--- config.mk ---
export PLATFORM = asap7
export DESIGN_NAME = key_entry_buffer
export DESIGN_NICKNAME = d
export VERILOG_FILES = /design/src/rtl/keypad_pkg.sv /design/src/rtl/key_debounce.sv /design/src/rtl/key_entry_buffer.sv
export SDC_FILE = /design/constraint.sdc
export NUM_CORES = 1
export LEC_CHECK = 0
export ABC_AREA = 1
export BUFFER_PORTS_ARGS = -buffer_cell BUFx2_ASAP7_75t_R
export CAP_MARGIN = 15
export CORE_ASPECT_RATIO = 0.6
export CORE_MARGIN = 1.2
export CORE_UTILIZATION = 63
export CORNER = BC
export CTS_CLUSTER_DIAMETER = 5
export DETAILED_ROUTE_END_ITERATION = 10
export PLACE_DENSITY_LB_ADDON = 0.3
export SETUP_SLACK_MARGIN = 15.0
export SLEW_MARGIN = 5
export SYNTH_ARGS = -nofsm -noshare
export SYNTH_HDL_FRONTEND = slang
export SYNTH_HIERARCHICAL = 1
export SYNTH_MINIMUM_KEEP_SIZE = 0
export SYNTH_SLANG_ARGS = --single-unit
--- constraint.sdc ---
# times in ps, capacitances in fF
create_clock -name clock -period 600 [get_ports clock]
set_clock_uncertainty 5 [all_clocks]
set_input_delay 120 -clock clock [delete_from_list [all_inputs] [get_ports clock]]
set_output_delay 120 -clock clock [all_outputs]
set_load 0.5 [all_outputs]
--- src/rtl/keypad_pkg.sv ---
// keypad_pkg: shared FSM encoding and buffer geometry for the keypad entry logic
package keypad_pkg;
  typedef enum logic [1:0] {IDLE, DB_PRESS, PRESSED, DB_RELEASE} state_t;
  localparam int NUM_DIGITS = 4;
  localparam int DIGIT_W = 4;
  localparam int CNT_W = 3;
  localparam int BUF_W = NUM_DIGITS * DIGIT_W;
endpackage

--- src/rtl/key_debounce.sv ---
// key_debounce: pulses stable once level has matched expected for DB_CYCLES consecutive cycles
module key_debounce #(
  parameter int DB_CYCLES = 20000,
  parameter int DB_W = 15
) (
  input  logic clock,
  input  logic reset,
  input  logic clr,
  input  logic level,
  input  logic expected,
  output logic stable
);
  logic [DB_W-1:0] cnt_q, cnt_d;
  logic match, at_max;
  assign match = level == expected;
  assign at_max = cnt_q == DB_W'(DB_CYCLES - 1);
  assign stable = match && at_max;
  // Saturate rather than wrap so a long hold can never re-trigger
  always_comb cnt_d = (clr || !match) ? '0 : at_max ? cnt_q : cnt_q + DB_W'(1);
  always_ff @(posedge clock) begin
    if (reset) cnt_q <= '0;
    else cnt_q <= cnt_d;
  end
endmodule

--- src/rtl/key_entry_buffer.sv ---
// key_entry_buffer: debounced keypad capture into a 4-digit shift buffer with strobe
module key_entry_buffer
  import keypad_pkg::*;
#(
  parameter int DB_CYCLES = 20000,
  parameter int DB_W = 15
) (
  input  logic               clock,
  input  logic               reset,
  input  logic               key_p,
  input  logic [DIGIT_W-1:0] hex_in,
  input  logic               clear,
  output logic [BUF_W-1:0]   digits,
  output logic [CNT_W-1:0]   digit_count,
  output logic               full,
  output logic               key_strobe,
  output logic [DIGIT_W-1:0] last_key
);
  state_t state_q, state_d;
  logic [BUF_W-1:0] digits_q, digits_d;
  logic [CNT_W-1:0] count_q, count_d;
  logic [DIGIT_W-1:0] last_q, last_d;
  logic strobe_q, strobe_d;
  logic stable, accept, db_clr, db_exp;
  // Counter idles at zero outside the two debounce states
  assign db_clr = state_q == IDLE || state_q == PRESSED;
  assign db_exp = state_q == DB_PRESS;
  key_debounce #(.DB_CYCLES(DB_CYCLES), .DB_W(DB_W)) u_db (
    .clock   (clock),
    .reset   (reset),
    .clr     (db_clr),
    .level   (key_p),
    .expected(db_exp),
    .stable  (stable)
  );
  always_comb begin
    state_d = state_q;
    accept = 1'b0;
    case (state_q)
      IDLE:       state_d = key_p ? DB_PRESS : IDLE;
      DB_PRESS: begin
        state_d = !key_p ? IDLE : stable ? PRESSED : DB_PRESS;
        accept = key_p && stable;
      end
      PRESSED:    state_d = key_p ? PRESSED : DB_RELEASE;
      DB_RELEASE: state_d = key_p ? PRESSED : stable ? IDLE : DB_RELEASE;
      default:    state_d = IDLE;
    endcase
  end
  // clear overrides a same-cycle acceptance; the FSM still advances
  always_comb begin
    digits_d = clear ? '0 : accept ? {digits_q[BUF_W-DIGIT_W-1:0], hex_in} : digits_q;
    count_d = clear ? '0 : (accept && count_q != CNT_W'(NUM_DIGITS)) ? count_q + CNT_W'(1) : count_q;
    last_d = (accept && !clear) ? hex_in : last_q;
    strobe_d = accept && !clear;
  end
  always_ff @(posedge clock) begin
    if (reset) begin
      state_q <= IDLE;
      digits_q <= '0;
      count_q <= '0;
      last_q <= '0;
      strobe_q <= 1'b0;
    end else begin
      state_q <= state_d;
      digits_q <= digits_d;
      count_q <= count_d;
      last_q <= last_d;
      strobe_q <= strobe_d;
    end
  end
  assign digits = digits_q;
  assign digit_count = count_q;
  assign full = count_q == CNT_W'(NUM_DIGITS);
  assign key_strobe = strobe_q;
  assign last_key = last_q;
endmodule

==> flow_metrics.env, run 1 <==
export IMPL_status="complete, no violations"
export IMPL_core_um2=50.7
export IMPL_leakagePower_uw=0.0210
export IMPL_start_util_pct=66.8
export IMPL_io_buffers=32
export IMPL_cts_resized=0
export IMPL_die_w_um=11.9
export IMPL_ant_nets=0
export IMPL_hold_buffers=0
export IMPL_clkTransAtPathRegs_ps=30
export IMPL_fin_nets=291
export IMPL_finalCriticalPeriod_ps=272
export IMPL_synth_cells=253
export IMPL_rsz0062_at_grt="no"
export IMPL_insertion_delay_ps=41
export IMPL_ys_types=30
export IMPL_syn_area_um2=33.9
export IMPL_vias=2057
export IMPL_drt_iter0_drc=38
export IMPL_antennaDiodeCount=0
export IMPL_cp_max_fo=29
export IMPL_gp_congestion=0.569
export IMPL_grt_max_degree=30
export IMPL_io_pins=33
export IMPL_path_class="register to register"
export IMPL_cp_start_kind="register"
export IMPL_layout_commonest_cell="NOR2x1"
export IMPL_cts_setup_buffers=0
export IMPL_cts_root_buffer="BUFx2"
export IMPL_drv_slew=0
export IMPL_cts_made_buffers=5
export IMPL_clock_sinks=41
export IMPL_syn_num_nets=261
export IMPL_maxCapViolCount=0
export IMPL_drt_wl_total_um=518
export IMPL_placed_area_um2=36.0
export IMPL_layout_common_cells="NOR2x1 (43), DFFHQNx1 (41), INVx1 (39)"
export IMPL_synth_seq_area_share_pct=35.3
export IMPL_fmax_ghz=3.67
export IMPL_grt_overflow=0
export IMPL_avgSynthCellArea_um2=0.134
export IMPL_hp_class="register to register"
export IMPL_post_drt_wl_per_cell_um=1.60
export IMPL_setup_viol=0
export IMPL_grt_pass1_wl_um=880
export IMPL_die_h_um=8.08
export IMPL_drive_above_1_share_pct=29.9
export IMPL_grt_pass1_vias=1913
export IMPL_die_area_um2=95.9
export IMPL_first_pass_iters=2
export IMPL_setup_tns_ps=0
export IMPL_relSlewSlack_pct=61.8
export IMPL_vdd_ir_drop_max_mv=1.64
export IMPL_cts_tree="done"
export IMPL_fin_cells=324
export IMPL_ys_ff_latch=41
export IMPL_tightest_slew_ps=122
export IMPL_final_hold_viol_count=0
export IMPL_required_ps=627
export IMPL_synth_warnings=33
export IMPL_p_per_area_mw_per_mm2=4480
export IMPL_h_tree_depth=2
export IMPL_via_per_inst=6.35
export IMPL_drc=0
export IMPL_place_inst=316
export IMPL_post_route_util_pct=72.1
export IMPL_hpwlAfterDp_um=411
export IMPL_syn_to_final_growth_pct=8.01
export IMPL_endpoint_kind="register"
export IMPL_design_area_um2=36.6
export IMPL_worstPathArrival_ps=299
export IMPL_cts_buffer_depth=2
export IMPL_finalCritPeriodShare_pct=45.4
export IMPL_grt_usage_pct=7.17
export IMPL_num_rows=20
-- layout make-up --
type | instances | area [µm²]
Multi-Input combinational cell | 157 | 18.3
Inverter | 46 | 2.19
Clock inverter | 2 | 0.175
Sequential cell | 41 | 12.0
Clock buffer | 6 | 0.437
Timing Repair Buffer | 32 | 2.33
Tap cell | 40 | 1.17
Fill cell | 265 | 14.2
-- worst paths after layout --
check                                    from             end  slack (ps)  depth (start not counted)
worst min-delay path               digits[10]      digits[14]          36                          1
worst max-delay path            u_db/cnt_q[0]  digit_count[0]         328                         10
worst min register to register     digits[10]      digits[14]          36                          1
worst max register to register  u_db/cnt_q[0]  digit_count[0]         328                         10
-- stage by stage --
step                      setup WS, ps  power, µW  hold WS, ps
after floorplan                    339        114         33.9
after global placement             285        116         34.4
after detailed placement           283        116         34.9
after CTS                          325        165         36.0
after global routing               314        168         36.5
final                              328        164         35.6
-- critical path, stage by stage (launching register included) --
cell and delay, ps:
DFFHQNx1 52, NOR2x2 19, NAND2x2 24, INVx2 11, AND2x2 17, NAND2x1 9
NOR2x1 15, NAND2x2 17, NOR2x2 42, AO21x2 37, NOR2x1 8
-- synthesized netlist by cell type --
cell,n,area [µm²]
OA21x2,5,0.510
NAND3x1,8,1.28
INVx2,4,0.233
NOR3x1,1,0.160
NAND2x1,21,1.84
BUFx12f,2,0.525
OAI21x1,11,1.28
OR2x2,1,0.0875
NOR2x2,9,1.31
AO21x2,1,0.102
AOI211x1,16,2.80
BUFx6f,3,0.437
NOR2x1,43,3.76
AND4x1,1,0.102
XNOR2x2,2,0.321
INVx1,39,1.71
AOI21x1,15,1.75
NOR3x2,1,0.292
BUFx8,1,0.175
OA211x2,1,0.117
XOR2x2,4,0.642
INVx3,1,0.0729
INVx4,2,0.175
AND3x1,3,0.262
BUFx3,3,0.262
NAND2x2,5,0.729
AND2x4,1,0.146
DFFHQNx1,41,12.0
OA31x2,1,0.219
AND2x2,7,0.612
-- per-layer routing --
layer	global-route usage (%)	vias up	wire length (µm)
M1	-	845	-
M2	18.9	1078	221
M3	11.0	109	211
M4	2.72	25	60
M5	3.08	0	24
M6	0	0	0
M7	0	-	0
-- registers in the layout, summed over array words and instances, names as in the netlist --
register / cells
last_key: 4
digits: 16
digit_count: 3
key_strobe: 1
u_db/cnt_q: 15
state_q: 2
-- report_power, final --
group / internal (µW) / total (µW) / switching (µW)
sequential: 102 / 103 / 0.575
clock: 15.9 / 52.5 / 36.6
combinational: 2.72 / 8.50 / 5.77
-- kinds of logic (layout without fill, tap and decap cells) --
kind of cell    Yosys count  after routing  synth area share, %
xor+xnor                  6              6                 2.84
buf+inv                  55             86                 10.6
simple gates            101            101                 31.3
flops                    41             41                 35.3
compound gates           50             50                 20.0
No activity file was read; power rests on OpenSTA's default activity.
==> inputs of run 2 (changes only) <==
Settings changed: CORE_UTILIZATION 63 to 58.
Clock period 600 ps to 255 ps, I/O delays scaled along.
==> run 2 against run 1 <==
Sequential cell count unchanged. Sequential power increased by 130%. Critical path type unchanged. Worst setup slack got worse by 300 ps. Critical endpoint is now digits[0]. Sequential share of layout area decreased by 1.4 points. Via count increased by 2.8%. Total power increased to 2.5 times the previous value. Largest cell class unchanged.
==> flow_metrics.env, run 2 (same netlist as run 1, synthesis figures left out) <==
export IMPL_die_w_um=12.3
export IMPL_hpwlAfterDp_um=421
export IMPL_io_buffers=32
export IMPL_cts_resized=0
export IMPL_cp_start_kind="register"
export IMPL_post_route_util_pct=69.0
export IMPL_leakagePower_uw=0.0234
export IMPL_path_buf_inv=3
export IMPL_drc=0
export IMPL_io_pins=33
export IMPL_path_delay_family="simple AND/OR/NAND/NOR gates"
export IMPL_first_pass_iters=2
export IMPL_final_hold_viol_count=0
export IMPL_fmax_ghz=4.38
export IMPL_dr_wl_m4_um=50
export IMPL_drt_wl_total_um=533
export IMPL_timing_hold_ws_ps=20.6
export IMPL_rsz0062_at_grt="no"
export IMPL_die_h_um=8.32
export IMPL_cts_root_buffer="BUFx2"
export IMPL_syn_to_final_growth_pct=12.8
export IMPL_regArea_um2=12.0
export IMPL_endpoint_kind="register"
export IMPL_cts_buffer_depth=2
export IMPL_clock_sinks=41
export IMPL_cts_made_buffers=5
export IMPL_relSlewSlack_pct=80.8
export IMPL_vias=2115
export IMPL_gp_congestion=0.564
export IMPL_fin_nets=306
export IMPL_num_rows=21
export IMPL_worstPathArrival_ps=252
export IMPL_layout_commonest_cell="NOR2x1"
export IMPL_finalCritPeriodShare_pct=89.6
export IMPL_crit_path_max_incr_delay_ps=52
export IMPL_core_um2=55.4
export IMPL_clkTransAtPathRegs_ps=30
export IMPL_finalCriticalPeriod_ps=228
export IMPL_crit_chain="NOR2x2, NAND2x2, INVx2, AND2x2, NAND2x1, NOR2x1, INVx2, NOR2x2, NAND2x2, BUFx6f, NOR2x1, AOI211x1"
export IMPL_antennaDiodeCount=0
export IMPL_ant_nets=0
export IMPL_cp_max_fo=6
export IMPL_die_area_um2=102
export IMPL_start_util_pct=61.1
export IMPL_p_per_area_mw_per_mm2=10900
export IMPL_drv_slew=0
export IMPL_drt_iter0_drc=39
export IMPL_hp_class="input port to register"
export IMPL_vdd_ir_drop_max_mv=4.54
export IMPL_tightest_slew_ps=61.4
export IMPL_setup_viol=0
export IMPL_drive_above_1_share_pct=33.4
export IMPL_largest_reg_flops=16
export IMPL_grt_pass1_wl_um=872
export IMPL_cts_tree="done"
export IMPL_insertion_delay_ps=40
export IMPL_grt_usage_pct=6.70
export IMPL_status="complete, no violations"
export IMPL_grt_max_degree=19
export IMPL_layout_common_cells="NOR2x1 (43), DFFHQNx1 (41), INVx1 (39)"
export IMPL_route_m3_wl_um=211
export IMPL_post_drt_wl_per_cell_um=1.56
export IMPL_power_uw=415
export IMPL_h_tree_depth=2
export IMPL_path_class="register to register"
export IMPL_required_ps=279
export IMPL_n_fill_cell=265
export IMPL_via_per_inst=6.20
export IMPL_maxCapViolCount=0
export IMPL_wl_m2_um=243
export IMPL_setup_tns_ps=0
export IMPL_grt_pass1_vias=1940
export IMPL_cp_slowest_cell="DFFHQNx1"
export IMPL_multiInputGateArea_um2=18.3
export IMPL_grt_overflow=0
==> run 2: cell types whose count changed in the layout (fill, tap and decap cells not counted), sizes merged <==
cell,change
BUF,+16
INV,-1
==> run 2: metrics by stage <==
step                cells  cell area, µm²  worst slack (ps)
finish                341            38.2              26.5
global route          341            38.2              16.0
CTS                   336            37.7              20.8
detailed placement    328            36.9              22.6
global placement      328            36.9              26.9
floorplan             253            33.9              21.3
==> run 2: path summary, 6_finish.rpt <==
path	from	end	slack (ps)	cells past startpoint
setup / recovery	u_db/cnt_q[0]	digits[0]	27	12
hold / removal	hex_in[0]	digits[0]	21	3
setup reg to reg	u_db/cnt_q[0]	digits[0]	27	12
hold reg to reg	digits[4]	digits[8]	34	1
==> run 2: power breakdown <==
part           internal [µW]  leakage, µW  switching [µW]
clock                   66.2     0.000614            85.8
sequential               241      0.00676           0.561
combinational           6.74       0.0160            14.6
total                    314       0.0234             101
==> run 2: layout make-up <==
type / instances / share of cell area (%)
multi-input cells: 157 / 48.0
flip-flops and latches: 41 / 31.3
repair buffers: 47 / 9.69
inverters: 46 / 5.72
well taps: 42 / 3.20
clock buffers: 7 / 1.87
clock inverters: 1 / 0.267
==> run 2: metal layers <==
layer | up-vias | part of all wire [%] | track usage (%)
M6 | 0 | 0 | 0
M3 | 100 | 40 | 10.4
M2 | 1117 | 46 | 17.2
M4 | 23 | 9.4 | 2.70
M5 | 0 | 5.1 | 2.85
M1 | 875 | - | -
M7 | - | 0 | 0
==> run 2: timing repair <==
| item | CTS | global route |
|---|---|---|
| endpoints found under the setup margin | 0 | 3 |
| hold buffers | 0 | 0 |
| setup buffers | 0 | 5 |
==> run 2: worst register-to-register path, stage by stage (launching register included) <==
cell      delay [ps]
DFFHQNx1          52
NOR2x2            19
NAND2x2           14
INVx2              8
AND2x2            16
NAND2x1           10
NOR2x1            15
INVx2             11
NOR2x2            12
NAND2x2           17
BUFx6f            19
NOR2x1             9
AOI211x1          11
